<file path="src/rtl/or4_tester_pkg.sv">
// Shared types and widths for the quad OR-gate self-test sequencer.
package or4_tester_pkg;

  localparam int VEC_W = 8;
  localparam int ERR_W = 9;
  localparam int Y_W   = 4;

  typedef enum logic [1:0] {
    IDLE   = 2'd0,
    SETTLE = 2'd1,
    CHECK  = 2'd2,
    DONE   = 2'd3
  } state_e;

  // Reference response of a healthy gate stage for the vector {A,B}.
  function automatic logic [Y_W-1:0] or_ref(input logic [VEC_W-1:0] vec);
    return vec[VEC_W-1:Y_W] | vec[Y_W-1:0];
  endfunction

endpackage

</file>
<file path="src/rtl/or4_gate_tester_if.sv">
// Bundle between the tester and the gate-under-test environment.
interface or4_gate_tester_if;
  import or4_tester_pkg::*;

  logic               start;
  logic [Y_W-1:0]     a;
  logic [Y_W-1:0]     b;
  logic [Y_W-1:0]     y_in;
  logic               busy;
  logic               done;
  logic               pass;
  logic [ERR_W-1:0]   err_cnt;
  logic               fail_valid;
  logic [VEC_W-1:0]   fail_vec;

  modport master (
    input  start, y_in,
    output a, b, busy, done, pass, err_cnt, fail_valid, fail_vec
  );

  modport slave (
    output start, y_in,
    input  a, b, busy, done, pass, err_cnt, fail_valid, fail_vec
  );

endinterface

</file>
<file path="src/rtl/or4_gate_tester_sync_2ff.sv">
// Two-flop synchroniser for a bus that is asynchronous to clk_i.
module sync_2ff #(
  parameter int W = 4
) (
  input  logic         clk_i,
  input  logic         rst_i,
  input  logic [W-1:0] d_i,
  output logic [W-1:0] q_o
);

  logic [W-1:0] meta_q;
  logic [W-1:0] sync_q;

  always_ff @(posedge clk_i) begin
    if (rst_i) begin
      meta_q <= '0;
      sync_q <= '0;
    end else begin
      meta_q <= d_i;
      sync_q <= meta_q;
    end
  end

  assign q_o = sync_q;

endmodule

</file>
<file path="src/rtl/or4_gate_tester.sv">
// Sweeps all 256 {A,B} vectors through the OR stage, holding each for SETTLE_CYCLES
// then checking the synchronised Y; reports error count, first failing vector, pass/fail.
module or4_gate_tester
  import or4_tester_pkg::*;
#(
  parameter int SETTLE_CYCLES = 4
) (
  input  logic             clk_i,
  input  logic             rst_i,
  or4_gate_tester_if.master bus
);

  localparam logic [3:0] WAIT_LAST = 4'(SETTLE_CYCLES - 1);

  state_e           state_q, state_d;
  logic [VEC_W-1:0] vec_q, vec_d;
  logic [3:0]       wait_q, wait_d;
  logic [ERR_W-1:0] err_cnt_q, err_cnt_d;
  logic             fail_valid_q, fail_valid_d;
  logic [VEC_W-1:0] fail_vec_q, fail_vec_d;
  logic [VEC_W-1:0] ab_q, ab_d;
  logic [Y_W-1:0]   y_s;
  logic             start_acc;
  logic             mismatch;

  sync_2ff #(.W(Y_W)) u_y_sync (
    .clk_i (clk_i),
    .rst_i (rst_i),
    .d_i   (bus.y_in),
    .q_o   (y_s)
  );

  always_ff @(posedge clk_i) begin
    if (rst_i) begin
      state_q      <= IDLE;
      vec_q        <= '0;
      wait_q       <= '0;
      err_cnt_q    <= '0;
      fail_valid_q <= 1'b0;
      fail_vec_q   <= '0;
      ab_q         <= '0;
    end else begin
      state_q      <= state_d;
      vec_q        <= vec_d;
      wait_q       <= wait_d;
      err_cnt_q    <= err_cnt_d;
      fail_valid_q <= fail_valid_d;
      fail_vec_q   <= fail_vec_d;
      ab_q         <= ab_d;
    end
  end

  always_comb begin
    state_d = state_q;
    case (state_q)
      IDLE, DONE: if (bus.start) state_d = SETTLE;
      SETTLE:     if (wait_q == WAIT_LAST) state_d = CHECK;
      CHECK:      state_d = (vec_q == {VEC_W{1'b1}}) ? DONE : SETTLE;
      default:    state_d = IDLE;
    endcase
  end

  assign start_acc = ((state_q == IDLE) || (state_q == DONE)) && bus.start;
  // Compare against the vector actually on the pins, not the counter.
  assign mismatch  = (state_q == CHECK) && (y_s != or_ref(ab_q));

  always_comb begin
    vec_d        = vec_q;
    wait_d       = wait_q;
    err_cnt_d    = err_cnt_q;
    fail_valid_d = fail_valid_q;
    fail_vec_d   = fail_vec_q;

    if (start_acc) begin
      vec_d        = '0;
      wait_d       = '0;
      err_cnt_d    = '0;
      fail_valid_d = 1'b0;
      fail_vec_d   = '0;
    end else if (state_q == SETTLE) begin
      wait_d = wait_q + 4'd1;
    end else if (state_q == CHECK) begin
      if (mismatch) begin
        err_cnt_d = err_cnt_q + ERR_W'(1);
        if (!fail_valid_q) begin
          fail_valid_d = 1'b1;
          fail_vec_d   = ab_q;
        end
      end
      if (vec_q != {VEC_W{1'b1}}) begin
        vec_d  = vec_q + VEC_W'(1);
        wait_d = '0;
      end
    end
  end

  // Operands are parked at zero whenever no sweep is in progress.
  always_comb begin
    ab_d = '0;
    if ((state_d == SETTLE) || (state_d == CHECK)) ab_d = vec_d;
  end

  always_comb begin
    bus.busy       = (state_q == SETTLE) || (state_q == CHECK);
    bus.done       = (state_q == DONE);
    bus.pass       = (state_q == DONE) && (err_cnt_q == '0);
    bus.a          = ab_q[VEC_W-1:Y_W];
    bus.b          = ab_q[Y_W-1:0];
    bus.err_cnt    = err_cnt_q;
    bus.fail_valid = fail_valid_q;
    bus.fail_vec   = fail_vec_q;
  end

endmodule

</file>
<file path="src/flat_wrapper.sv">
// flat-port wrapper written by rule: the top's interface ports become plain ports
module or4_gate_tester_flat import or4_tester_pkg::*;
#(
  parameter int SETTLE_CYCLES = 4
)
  (clk_i, rst_i, bus_start, bus_y_in, bus_a, bus_b, bus_busy, bus_done, bus_pass, bus_err_cnt, bus_fail_valid, bus_fail_vec);
  or4_gate_tester_if bus_i ();
  input  logic clk_i;
  input  logic rst_i;
  input wire logic [$bits(bus_i.start)-1:0] bus_start;
  input wire logic [$bits(bus_i.y_in)-1:0] bus_y_in;
  output wire logic [$bits(bus_i.a)-1:0] bus_a;
  output wire logic [$bits(bus_i.b)-1:0] bus_b;
  output wire logic [$bits(bus_i.busy)-1:0] bus_busy;
  output wire logic [$bits(bus_i.done)-1:0] bus_done;
  output wire logic [$bits(bus_i.pass)-1:0] bus_pass;
  output wire logic [$bits(bus_i.err_cnt)-1:0] bus_err_cnt;
  output wire logic [$bits(bus_i.fail_valid)-1:0] bus_fail_valid;
  output wire logic [$bits(bus_i.fail_vec)-1:0] bus_fail_vec;
  assign bus_i.start = bus_start;
  assign bus_i.y_in = bus_y_in;
  assign bus_a = bus_i.a;
  assign bus_b = bus_i.b;
  assign bus_busy = bus_i.busy;
  assign bus_done = bus_i.done;
  assign bus_pass = bus_i.pass;
  assign bus_err_cnt = bus_i.err_cnt;
  assign bus_fail_valid = bus_i.fail_valid;
  assign bus_fail_vec = bus_i.fail_vec;
  or4_gate_tester #(.SETTLE_CYCLES(SETTLE_CYCLES)) u_core (.clk_i(clk_i), .rst_i(rst_i), .bus(bus_i));
endmodule
</file>
<file path="config.mk">
export PLATFORM = ihp-sg13g2
export DESIGN_NAME = or4_gate_tester_flat
export DESIGN_NICKNAME = d
export VERILOG_FILES = /design/src/rtl/or4_tester_pkg.sv /design/src/rtl/or4_gate_tester_if.sv /design/src/rtl/or4_gate_tester_sync_2ff.sv /design/src/rtl/or4_gate_tester.sv /design/src/flat_wrapper.sv
export SDC_FILE = /design/constraint.sdc
export NUM_CORES = 1
export LEC_CHECK = 0
export ABC_AREA = 1
export BUFFER_PORTS_ARGS = -buffer_cell sg13g2_buf_2
export CAP_MARGIN = 20
export CORE_MARGIN = 30
export CORE_UTILIZATION = 40
export CTS_CLUSTER_DIAMETER = 80
export DETAILED_ROUTE_END_ITERATION = 10
export HOLD_SLACK_MARGIN = 0.12
export PLACE_DENSITY = 0.71
export SYNTH_ARGS = -nofsm -noshare
export SYNTH_HDL_FRONTEND = slang
export SYNTH_SLANG_ARGS = --single-unit
</file>
<file path="constraint.sdc">
create_clock -name clk_i -period 1.3 [get_ports clk_i]
set_clock_uncertainty 0.2 [all_clocks]
set_input_delay 0 -clock clk_i [delete_from_list [all_inputs] [get_ports clk_i]]
set_output_delay 0 -clock clk_i [all_outputs]
set_load 0.03 [all_outputs]
</file>
## After elaboration in Yosys (flattened, before gate mapping)

Index checks and enable logic that the tools add are counted.

- Word-level logic and storage cells: 52
- Bits in read-only memories: 0
- Memories kept: 0
- Input port bits: 7
- Latch bits: 0
- Output and inout bits: 29
- Register bits after elaboration: 48
- RAM bits: 0

- Shift operators: 0
- $add $sub $neg: 3
- Magnitude comparators: 0
- Reduce and logical (&&, ||, !) cells: 16
- $mul: 0
- Divide/modulo/power cells: 0
- Bitwise operators: 4
- Muxes and demuxes: 11
- Equality and inequality tests: 9

Operators with widths:

| cell | count |
|---|---|
| two-way mux 8 bit | 4 |
| two-way mux 4 bit | 3 |
| adder 9 x 1 -> 9 bit (second input constant) | 1 |
| logical NOT 9 bit | 1 |
| adder 8 x 1 -> 8 bit (second input constant) | 1 |
| equality test 8 bit (second input constant) | 1 |
| inequality test 8 bit (second input constant) | 1 |
| equality test 2 bit (second input constant) | 3 |
| two-way mux 2 bit | 3 |
| one-hot mux 2 bit (3 select lines) | 1 |
| OR reduction 2 bit | 3 |
| adder 4 x 1 -> 4 bit (second input constant) | 1 |
| equality test 2 x 1 -> 1 bit (second input constant) | 2 |
| equality test 4 x 2 -> 1 bit (second input constant) | 1 |
| inequality test 4 bit | 1 |
| OR 4 bit | 1 |
| AND reduction 4 bit | 1 |
| nonzero test 2 bit | 2 |
| logical AND 1 bit | 3 |
| logical OR 1 bit | 3 |
| NOT 1 bit | 3 |
| AND reduction 3 bit | 1 |
| logical NOT 2 bit | 1 |
| AND reduction 2 bit | 1 |

## Depth between registers and ports, before layout

Gate-level depths: netlist (run 1).

- Word-level depth: 7
- Depth in mapped cells: 10
- Mapped depth without buffers: 10

## Modules after synthesis

A second synthesis (run 1) with hierarchy kept.

- Cell total of the unflattened synthesis: 250
- Area total of the unflattened synthesis: 4053.4 um2

Modules (own cells, without submodules):

| module | sequential area each (um2) | cells an instance | times used | area each (um2) |
|---|---|---|---|---|
| or4_gate_tester | 1959.6 | 225 | 1 | 3552.6 |
| sync_2ff | 391.9 | 25 | 1 | 500.8 |

## Worst setup path after synthesis (run 1)

OpenSTA, ideal clock, no wires.

- Kind: reg2reg
- Start: register u_core.ab_q[1]
- End: register u_core.fail_vec_q[6], in the netlist u_core.bus.fail_vec[6]
- Cell stages (with the launch flop): 10
- Data arrival time: 0.917 ns
- Clock period less this slack: 1.237 ns
- Path buffers: 1
- Slack: 0.063 ns
- Required time: 0.980 ns
- Library setup time: 0.120 ns
- Cell sequence: dfrbpq_1 nor2_1 xnor2_1 nor2_1 nand2_1 nand2_2 buf_4 nor2_2 nor2_1 nor3_2

- Word-level cells in the longest chain between the ends: 4

Ends and longest elaborated chain:

| element | line | RTL |
|---|---|---|
| from (decl) | or4_gate_tester.sv:21 | `logic [VEC_W-1:0] ab_q, ab_d;` |
| from (signal assigned) | or4_gate_tester.sv:41 | `ab_q <= '0;` |
| from (signal assigned) | or4_gate_tester.sv:49 | `ab_q <= ab_d;` |
| OR 4 bit | or4_tester_pkg.sv:17 | `return vec[VEC_W-1:Y_W] \| vec[Y_W-1:0];` |
| inequality test 4 bit | or4_gate_tester.sv:65 | `assign mismatch = (state_q == CHECK) && (y_s != or_ref(ab_q));` |
| logical AND 1 bit | or4_gate_tester.sv:65 |  |
| AND reduction 4 bit (no source line) | -- |  |
| to (signal assigned) | or4_gate_tester.sv:48 | `fail_vec_q <= fail_vec_d;` |
| to (decl) | or4_gate_tester.sv:20 | `logic [VEC_W-1:0] fail_vec_q, fail_vec_d;` |

No other way between the ends.
A chain may end at the register's enable or synchronous reset.

## Worst setup path after layout (run 1)

- Start: register u_core.state_q[1]
- End: register u_core.fail_vec_q[1], in the netlist u_core.bus.fail_vec[1]

- Word-level cells in the longest chain between the ends: 4
- Elaborated cells between the ends (all ways): 10
- Classes of those cells: 3 x eq/ne; 1 x bitwise; 6 x reduce/logical

Ends and longest elaborated chain:

| element | line | RTL |
|---|---|---|
| from (decl) | or4_gate_tester.sv:15 | `state_e state_q, state_d;` |
| from (signal assigned) | or4_gate_tester.sv:43 | `state_q <= state_d;` |
| equality test 2 bit / logical NOT 2 bit (equally long branches) | or4_gate_tester.sv:63 | `assign start_acc = ((state_q == IDLE) \|\| (state_q == DONE)) && bus.start;` |
| logical OR 1 bit | or4_gate_tester.sv:63 |  |
| logical AND 1 bit | or4_gate_tester.sv:63 |  |
| OR reduction 2 bit (no source line) | -- |  |

Several ways; a longest one is shown, not always the timed one.

==> results of run 1 <==
where the power goes:
part | internal (uW) | switching [uW]
clock | 255 | 306
combinational | 69.2 | 68.7
sequential | 2010 | 5.07
worst paths after layout:
| check | end | cells past startpoint | slack (ns) |
|---|---|---|---|
| max reg2reg | u_core.bus.fail_vec[1]$_SDFFE_PP0P_ | 9 | -0.02 |
| min | u_core.bus.fail_vec[1]$_SDFFE_PP0P_ | 2 | 0.12 |
| min reg2reg | u_core.bus.fail_vec[1]$_SDFFE_PP0P_ | 2 | 0.12 |
| max | u_core.bus.fail_vec[1]$_SDFFE_PP0P_ | 9 | -0.02 |
cell usage in the layout (no fill, tap or decap):
master	count
nor3_1	2
nand3_1	8
tiehi	48
nand4_1	4
nor2_1	38
buf_4	11
dfrbpq_1	43
nor2b_2	1
nand2b_1	4
dlygate4sd3_1	19
buf_8	7
inv_2	3
nor2_2	20
buf_1	28
xor2_1	3
inv_4	3
nand2_2	9
a21oi_1	18
xnor2_1	4
nor4_2	1
nor3_2	11
nand2_1	19
inv_1	17
a21oi_2	2
nor2b_1	14
and2_1	3
buf_2	40
nor4_1	1
o21ai_1	9
dfrbpq_2	5
sequential cells by signal (all words and copies together) (netlist names):
signal                  flops
u_core.bus.fail_valid       1
u_core.state_q              2
u_core.u_y_sync.meta_q      4
u_core.u_y_sync.q_o         4
u_core.bus.err_cnt          9
u_core.bus.fail_vec         8
u_core.wait_q               4
u_core.vec_q                8
u_core.ab_q                 8
metal layers:
metal   track usage, %  up-vias
Metal1               -     1082
Metal2           10.54      833
Metal3           6.095       29
Metal4               0        0
Metal5               0        -
worst max-delay path: stages, from the launching register on:
cell	delay, ns
dfrbpq_2	0.20
buf_1	0.09
nand2_2	0.10
buf_2	0.11
nand2_2	0.05
nor2_2	0.05
nor2_2	0.11
inv_4	0.09
buf_8	0.11
nor3_1	0.09
cell families (layout without fill, tap and decap cells):
group / Yosys count / after routing / synth area share [%]
AND/OR/NAND/NOR: 135 / 135 / 28.39
flip-flops: 48 / 48 / 57.40
AO/OA/AOI/OAI: 29 / 29 / 6.554
buffers and inverters: 28 / 128 / 5.004
XOR/XNOR: 7 / 7 / 2.480
other: 1 / 48 / 0.1771
Yosys cell counts, drive strengths merged:
library cell / instances
nor2: 58
dfrbpq: 48
nand2: 28
inv: 23
a21oi: 20
nor2b: 15
nor3: 13
o21ai: 9
nand3: 8
buf: 5
nand2b: 4
nand4: 4
xnor2: 4
and2: 3
xor2: 3
nor4: 2
tiehi: 1
through the flow:
step | total power [uW] | util [%] | TNS (ns)
2_1_floorplan | 2101 | - | 0
3_3_place_gp | 2124 | 48.97 | 0
3_5_place_dp | 2125 | 48.97 | -0.01857
4_1_cts | 2706 | 54.34 | -0.09779
5_1_grt | 2794 | 57.66 | -1.551
6_report | 2712 | 57.66 | -0.1043
repair_timing:
| item | CTS | global route |
|---|---|---|
| hold buffers | 19 | 0 |
| setup buffers | 4 | 17 |
| endpoints found under the hold margin | 48 | 0 |
| pin swaps | 9 | 19 |
| resized for setup | 12 | 37 |
| endpoints found under the setup margin | 10 | 36 |
area by class of cell:
class                   count  area [um^2]  share of cell area (%)
repair buffers             96         1071                   18.74
multi-input cells         171         1655                   28.97
tie cells                  48        348.4                   6.099
clock buffers               9        130.6                   2.287
flip-flops and latches     48         2361                   41.33
inverters                  23        147.0                   2.573
==> key figures, run 1 <==
Critical path
  • Nature of the critical path endpoint: flop
  • Largest fanout on the critical path: 8
  • Arrival time at the worst endpoint: 1.22 ns
  • Startpoint class of the critical path: flop
  • Setup crit start: u_core.state_q[1]$_SDFF_PP0_
  • Worst EP required: 1.20 ns
  • Origin of the critical flop-to-flop path: u_core.state_q[1]$_SDFF_PP0_
  • Critical path class: reg2reg

Power
  • PwrDens: 474.8 mW/mm^2
  • Leakage power: between 0.2 and 0.3 uW
  • VDD IR max: 0.003491 V

Routing
  • First-pass iteration count of the detailed router: 4
  • Wl on Metal2: between 4 and 5 mm
  • WL/cell: between 15 and 20 um
  • Total number of vias: between 1500 and 2000
  • DR vias/cell: 4.922
  • WL Metal4: 100 um
  • DRC Markers: 0
  • ANT nets after route: 0
  • 1st-iter DRT viols: 90
  • WL final: 7.815 mm
  • Top sig layer: Metal4
  • Metal3 routed WL: 3.196 mm

Global route
  • Global-route usage over all layers: 4.032%
  • Antenna violations before repair: 0
  • Global-route wire length before repair: 11.75 mm
  • Global route overflow: 0
  • Largest net degree at the start of global routing: 9
  • Number of global-route vias before repair: 1875

Place
  • PortBufs: 35
  • Hpwl dp: between 5 and 6 mm
  • Routability Congestion: 0.5014
  • Post-Place Cells: 347
  • Dpl cell area: 0.004852 mm^2
  • Pre-CTS WS: -0.01857 ns

Floorplan
  • Width of the chip: approximately 160 um
  • Core area: 0.009907 mm^2
  • I/O Pins: 36
  • N_taps: 0
  • # rows: 26
  • Die Y: 161.2 um
  • Starting density of the core: between 40% and 50%
  • Full die area: 0.02599 mm^2

Job
  • Max Cap Viol: 0

Final layout
  • Diodes inserted: 0
  • Nets: 404
  • Share of layout cells above drive strength 1: between 20% and 30%
  • Final Non-Filler Cells: 395
  • Area grow syn2layout: 39.42%
  • Fillers: about 550
  • Final instance area: 0.005712 mm^2

STA
  • Hold slack: 0.1163 ns
  • Period utilization: 101.5%
  • Unrepaired setup endpoints after global routing: true
  • Slew @ Worst Pin: 0.2647 ns
  • Final hold vios: 0
  • Slew HR: 89.45%
  • Fin worst setup slack: -0.01900 ns
  • Fmax: 758.2 MHz
  • Max-slew violation count: 0
  • Max-fanout violation count: 0
  • Final setup vio count: 9
  • Min Tclk post-route: 1.319 ns

Logic synthesis
  • Synth Cell Area: 0.004097 mm^2
  • Synth Warn #: 1
  • Gate count of the mapped netlist: between 200 and 250
  • Syn_area_per_cell: ~17 um^2
  • Ranking of synthesized cells by area: dfrbpq_1 57%, nor2_1 8.9%, a21oi_1 4.2%
  • Dominant cell type by area after synthesis: dfrbpq_1
  • Distinct cells, synth: 25
  • #FFs+latches synth: 48
  • Sequential area share after synthesis: 57.40%
  • Post-synth top area share: 57.40%

Clocking
  • CTS tree: built
  • CTS max path bufs: 2
  • CTS Root Buffer Type: buf_4
  • Worst skew pair latency: 0.23 ns
  • Clk slew on worst S/H paths: 0.05 ns
  • CTS buffer count: 9
  • Clock tree sinks: 48
  • H-tree depth: 3

Outcome
  • Violated checks: setup timing
  • Status: finished with violations

Hold path
  • Worst hold path type: reg2reg
  • Beginning of the worst hold path: u_core.bus.fail_vec[1]$_SDFFE_PP0P_
Power figures use the tool's default switching activity.
==> inputs of run 2 (changes only) <==
CTS_BUF_LIST = sg13g2_buf_8   (was unset)
CTS_CLUSTER_SIZE = 7   (was unset)
RECOVER_POWER = 100   (was unset)
==> run 2 against run 1 <==
  * The run now ends clean
  * Core utilization fell by 1.9 points
  * Flip-flop and latch count did not move
  * Critical path depth did not move
  * Highest routed layer unchanged
==> key figures, run 2 (synthesis gave the netlist of run 1 again) <==
Final layout
  • Storage cell area: 0.002361 mm^2
  • Share of layout cells above drive strength 1: between 10% and 20%
  • Nets: 395
  • Fillers: 578
  • Final instance area: 0.005525 mm^2
  • Diodes inserted: 0
  • Most common cell after layout, fill and taps aside: buf_1
  • Multi-input gate area: 0.001598 mm^2
  • Area grow syn2layout: 34.85%
  • Commonest cells after routing, fill and taps aside: 54 x buf_1, 48 x tiehi, 46 x nor2_1
  • Largest register FFs: 9

Global route
  • Global-route usage over all layers: 3.960%
  • Global route overflow: 0
  • Antenna violations before repair: 0
  • Global-route wire length before repair: 11.64 mm
  • Number of global-route vias before repair: 1897
  • Largest net degree at the start of global routing: 9

Clocking
  • CTS buffer count: 9
  • CTS tree: built
  • Clk slew on worst S/H paths: 0.03 ns
  • H-tree depth: 3
  • Clock tree sinks: 48
  • CTS max path bufs: 2
  • CTS Root Buffer Type: buf_8
  • Worst skew pair latency: 0.17 ns

Routing
  • WL final: 7.503 mm
  • ANT nets after route: 0
  • WL/cell: between 15 and 20 um
  • Total number of vias: 1887
  • 1st-iter DRT viols: 77
  • Metal3 routed WL: 3.181 mm
  • Wl on Metal2: 4.264 mm
  • DRC Markers: 0
  • DR vias/cell: 4.889
  • WL Metal4: 57 um
  • First-pass iteration count of the detailed router: 4

Place
  • Dpl cell area: 0.004852 mm^2
  • PortBufs: 35
  • Hpwl dp: 5.647 mm
  • Routability Congestion: 0.5014

Critical path
  • Largest fanout on the critical path: 8
  • Worst EP required: ~1.1 ns
  • Critical path class: reg2reg
  • Nature of the critical path endpoint: flop
  • Arrival time at the worst endpoint: approximately 1.1 ns
  • Startpoint class of the critical path: flop

STA
  • Max-fanout violation count: 0
  • Slew HR: about 90%
  • Period utilization: 99.11%
  • Max-slew violation count: 0
  • Unrepaired setup endpoints after global routing: true
  • Fmax: around 780 MHz
  • Min Tclk post-route: between 1 and 1.5 ns
  • Slew @ Worst Pin: 0.2391 ns
  • Final setup vio count: 0
  • Hold slack: 0.1129 ns
  • Final hold vios: 0

Floorplan
  • Die Y: 161.2 um
  • N_taps: 0
  • Full die area: around 0.026 mm^2
  • I/O Pins: 36
  • Width of the chip: 161.2 um
  • # rows: 26
  • Starting density of the core: between 40 and 50%
  • Core area: 0.009907 mm^2

Outcome
  • Status: finished clean

Power
  • VDD IR max: 0.003857 V
  • Leakage power: ~0.30 uW
  • PwrDens: ~540 mW/mm^2

Job
  • Max Cap Viol: 0

Hold path
  • Worst hold path type: reg2reg
## run 2: power breakdown
| part | total [uW] | internal, uW | switching (uW) |
|---|---|---|---|
| clock | 855 | 508 | 346 |
| sequential | 2020 | 2020 | 5.05 |
| combinational | 119 | 54.4 | 64.2 |
| total | 3000 | 2580 | 416 |
## run 2: timing repair
item                                   4_1_cts  5_1_grt
hold buffers                                19        0
endpoints found under the hold margin       48        0
pin swaps                                    5        7
setup endpoints to repair                    8       33
setup buffers                                2        9
resized for setup                            8       20
## run 2: worst paths after layout
path	from	end	slack [ns]	cells after the start
min reg2reg	u_core.bus.fail_vec[7]$_SDFFE_PP0P_	u_core.bus.fail_vec[7]$_SDFFE_PP0P_	0.11	2
max	u_core.ab_q[3]$_SDFF_PP0_	u_core.bus.fail_vec[4]$_SDFFE_PP0P_	0.01	9
max reg2reg	u_core.ab_q[3]$_SDFF_PP0_	u_core.bus.fail_vec[4]$_SDFFE_PP0P_	0.01	9
min	u_core.bus.fail_vec[7]$_SDFFE_PP0P_	u_core.bus.fail_vec[7]$_SDFFE_PP0P_	0.11	2
## run 2: worst max-delay path: stages, from the launching register on
cell and delay (ns):
dfrbpq_1 0.20, nor2_1 0.11, xnor2_1 0.12, nor2_1 0.07
nand2_2 0.05, nand2_2 0.11, nor2_2 0.10, buf_8 0.10
nor2_1 0.03, nor3_1 0.07
## run 2: layout make-up
class | count | share of cell area (%)
clock buffer | 9 | 3.842
inverter | 23 | 2.463
multi-input combinational | 171 | 28.93
sequential | 48 | 42.73
tie | 48 | 6.305
timing repair buffer | 87 | 15.73
## run 2: through the flow
stage | utilization [%] | worst slack (ns) | setup TNS [ns] | total power (uW) | std cells
after floorplan | - | 0.06279 | 0 | 2101 | 295
after global placement | 48.97 | 0.01556 | 0 | 2124 | 347
after detailed placement | 48.97 | -0.01857 | -0.01857 | 2125 | 347
after CTS | 54.78 | -0.01295 | -0.01295 | 3010 | 377
after global routing | 55.77 | -0.06105 | -0.6208 | 3077 | 386
final | 55.77 | 0.01158 | 0 | 2996 | 386
## run 2: per-layer routing
layer	vias up	global-route usage, %	share of wire (%)
Metal1	1062	-	-
Metal2	810	10.09	57
Metal3	15	6.189	42
Metal4	0	0	0.76
Metal5	-	0	0
==> inputs of run 3 (changes only) <==
clock period = 1.5 ns   (was 1.3 ns; I/O delays follow)
==> run 3 against run 2 <==
  * Count of clock-buffer cells in the layout did not move
  * Clock power fell by 14%
  * Global-route usage fell by 0.064 points
  * Non-clock buffer count fell by 23
  * First-iteration DRC count rose by 5.2%
  * Hold slack got worse by 0.00087 ns
  * Die area did not move
  * Sequential share of layout area rose by 2.3 points
  * Core utilization fell by 3.0 points
  * Critical endpoint is now u_core.vec_q[5]$_SDFF_PP0_
  * Largest cell class unchanged
==> key figures, run 3 (synthesis gave the netlist of run 1 again) <==
Routing
  • 1st-iter DRT viols: 81
  • First-pass iteration count of the detailed router: 4
  • Total number of vias: 1788
  • DRC Markers: 0
  • WL/cell: 19.58 um
  • WL final: 7.108 mm
  • DR vias/cell: 4.926
  • ANT nets after route: 0

Power
  • Leakage power: 0.3127 uW
  • Comb pwr share: under 10%
  • VDD IR max: about 0.0044 V
  • Switch share: about 14%
  • P_int: 2231 uW
  • Total power: 2586 uW
  • Flop pwr share: 67.7%
  • Power share of the clock group: 28.5%
  • PwrDens: 495.1 mW/mm^2
  • Switching power: roughly 360 uW

Critical path
  • CP most frequent cell: buf_1
  • Crit-path max cell delay: 0.22 ns
  • Nature of the critical path endpoint: flop
  • Critical path class: reg2reg
  • Largest fanout on the critical path: 4
  • Worst EP required: 1.35 ns
  • Crit-path cells: inv_1, nor4_1, nand3_1, buf_1, buf_1, nand2_2, nand2_1, nor2_2
  • Startpoint class of the critical path: flop
  • Slowest stage cell, crit path: dfrbpq_1
  • Arrival time at the worst endpoint: 1.24 ns

Global route
  • Number of global-route vias before repair: around 1800
  • Global route overflow: 0
  • Global-route usage over all layers: 3.895%
  • Global-route wire length before repair: about 11 mm
  • Antenna violations before repair: 0
  • Largest net degree at the start of global routing: 9

Floorplan
  • # rows: 26
  • I/O Pins: 36
  • Full die area: around 0.026 mm^2
  • Core area: 0.009907 mm^2
  • N_taps: 0
  • Die Y: between 150 and 200 um
  • Starting density of the core: 41.36%
  • Width of the chip: between 150 and 200 um

Final layout
  • Fillers: 593
  • Share of layout cells above drive strength 1: 9.917%
  • Final Util: 52.73%
  • Area grow syn2layout: 27.50%
  • Nets: 372
  • Diodes inserted: 0
  • Final Non-Filler Cells: 363
  • Largest register FFs: 9
  • Commonest cells after routing, fill and taps aside: 51 x nor2_1, 48 x dfrbpq_1, 48 x tiehi
  • Most common cell after layout, fill and taps aside: nor2_1

Job
  • Max Cap Viol: 0

STA
  • Fmax: 719.9 MHz
  • Slew @ Worst Pin: about 0.3 ns
  • Slew HR: roughly 88%
  • Period utilization: 92.61%
  • Max-slew violation count: 0
  • Unrepaired setup endpoints after global routing: false
  • Sum Neg Setup Slack: 0 ns
  • Min Tclk post-route: 1.389 ns
  • Max-fanout violation count: 0
  • Final hold vios: 0
  • Final setup vio count: 0
  • Hold slack: approximately 0.11 ns

Clocking
  • Worst skew pair latency: roughly 0.17 ns
  • CTS max path bufs: 2
  • Post-CTS Resized: 0
  • Clock tree sinks: 48
  • CTS tree: built
  • Clk slew on worst S/H paths: 0.03 ns
  • CTS Root Buffer Type: buf_8
  • CTS buffer count: 9
  • H-tree depth: 3

Place
  • PortBufs: 35
  • Routability Congestion: 0.5029
  • Hpwl dp: between 5 and 6 mm
  • Post-Place Cells: 332

Outcome
  • Status: finished clean

Hold path
  • Worst hold path type: reg2reg
## run 3: path summary, 6_finish.rpt
| kind | start | end | slack [ns] | depth (start not counted) |
|---|---|---|---|---|
| min | u_core.bus.err_cnt[4]$_SDFFE_PP0P_ | u_core.bus.err_cnt[4]$_SDFFE_PP0P_ | 0.11 | 2 |
| max | u_core.vec_q[4]$_SDFF_PP0_ | u_core.vec_q[5]$_SDFF_PP0_ | 0.11 | 8 |
| max reg2reg | u_core.vec_q[4]$_SDFF_PP0_ | u_core.vec_q[5]$_SDFF_PP0_ | 0.11 | 8 |
| min reg2reg | u_core.bus.err_cnt[4]$_SDFFE_PP0P_ | u_core.bus.err_cnt[4]$_SDFFE_PP0P_ | 0.11 | 2 |
## run 3: power groups by stage
stage	Sequential [uW]	Clock, uW	Combinational [uW]
3_3_place_gp	1770	0	72.5
5_1_grt	1750	801	109
4_1_cts	1750	755	97.2
2_1_floorplan	1770	0	55.6
6_report	1750	738	97.3
3_5_place_dp	1770	0	73.3
## run 3: layout make-up
cell class | count | area (um^2) | share of cell area, %
multi-input cells | 171 | 1519 | 29.07
repair buffers | 64 | 658.6 | 12.61
tie cells | 48 | 348.4 | 6.669
flip-flops and latches | 48 | 2351 | 45.02
inverters | 23 | 134.3 | 2.570
clock buffers | 9 | 212.3 | 4.064
## run 3: metal layers
metal,up-vias,wire [um],track usage [%]
Metal1,1014,-,-
Metal2,762,3954,9.913
Metal3,12,3099,6.095
Metal4,0,54,0
Metal5,-,0,0
## run 3: metrics by stage
stage               area, um^2  setup WS (ns)
floorplan                 4438         0.2628
global placement          4741         0.1954
detailed placement        4741         0.1514
CTS                       5280         0.1249
global route              5224        0.02220
finish                    5224         0.1108
## run 3: critical path, delay by kind of cell, from the launching register on
| family | cells | cell delay (ns) |
|---|---|---|
| simple gates | 5 | 0.58 |
| buf+inv | 3 | 0.27 |
| flops | 1 | 0.22 |
## run 3: repair_timing
action	in CTS	in global routing
hold buffers	20	0
endpoints found under the setup margin	0	1
hold endpoints to repair	48	0
setup buffers	0	2
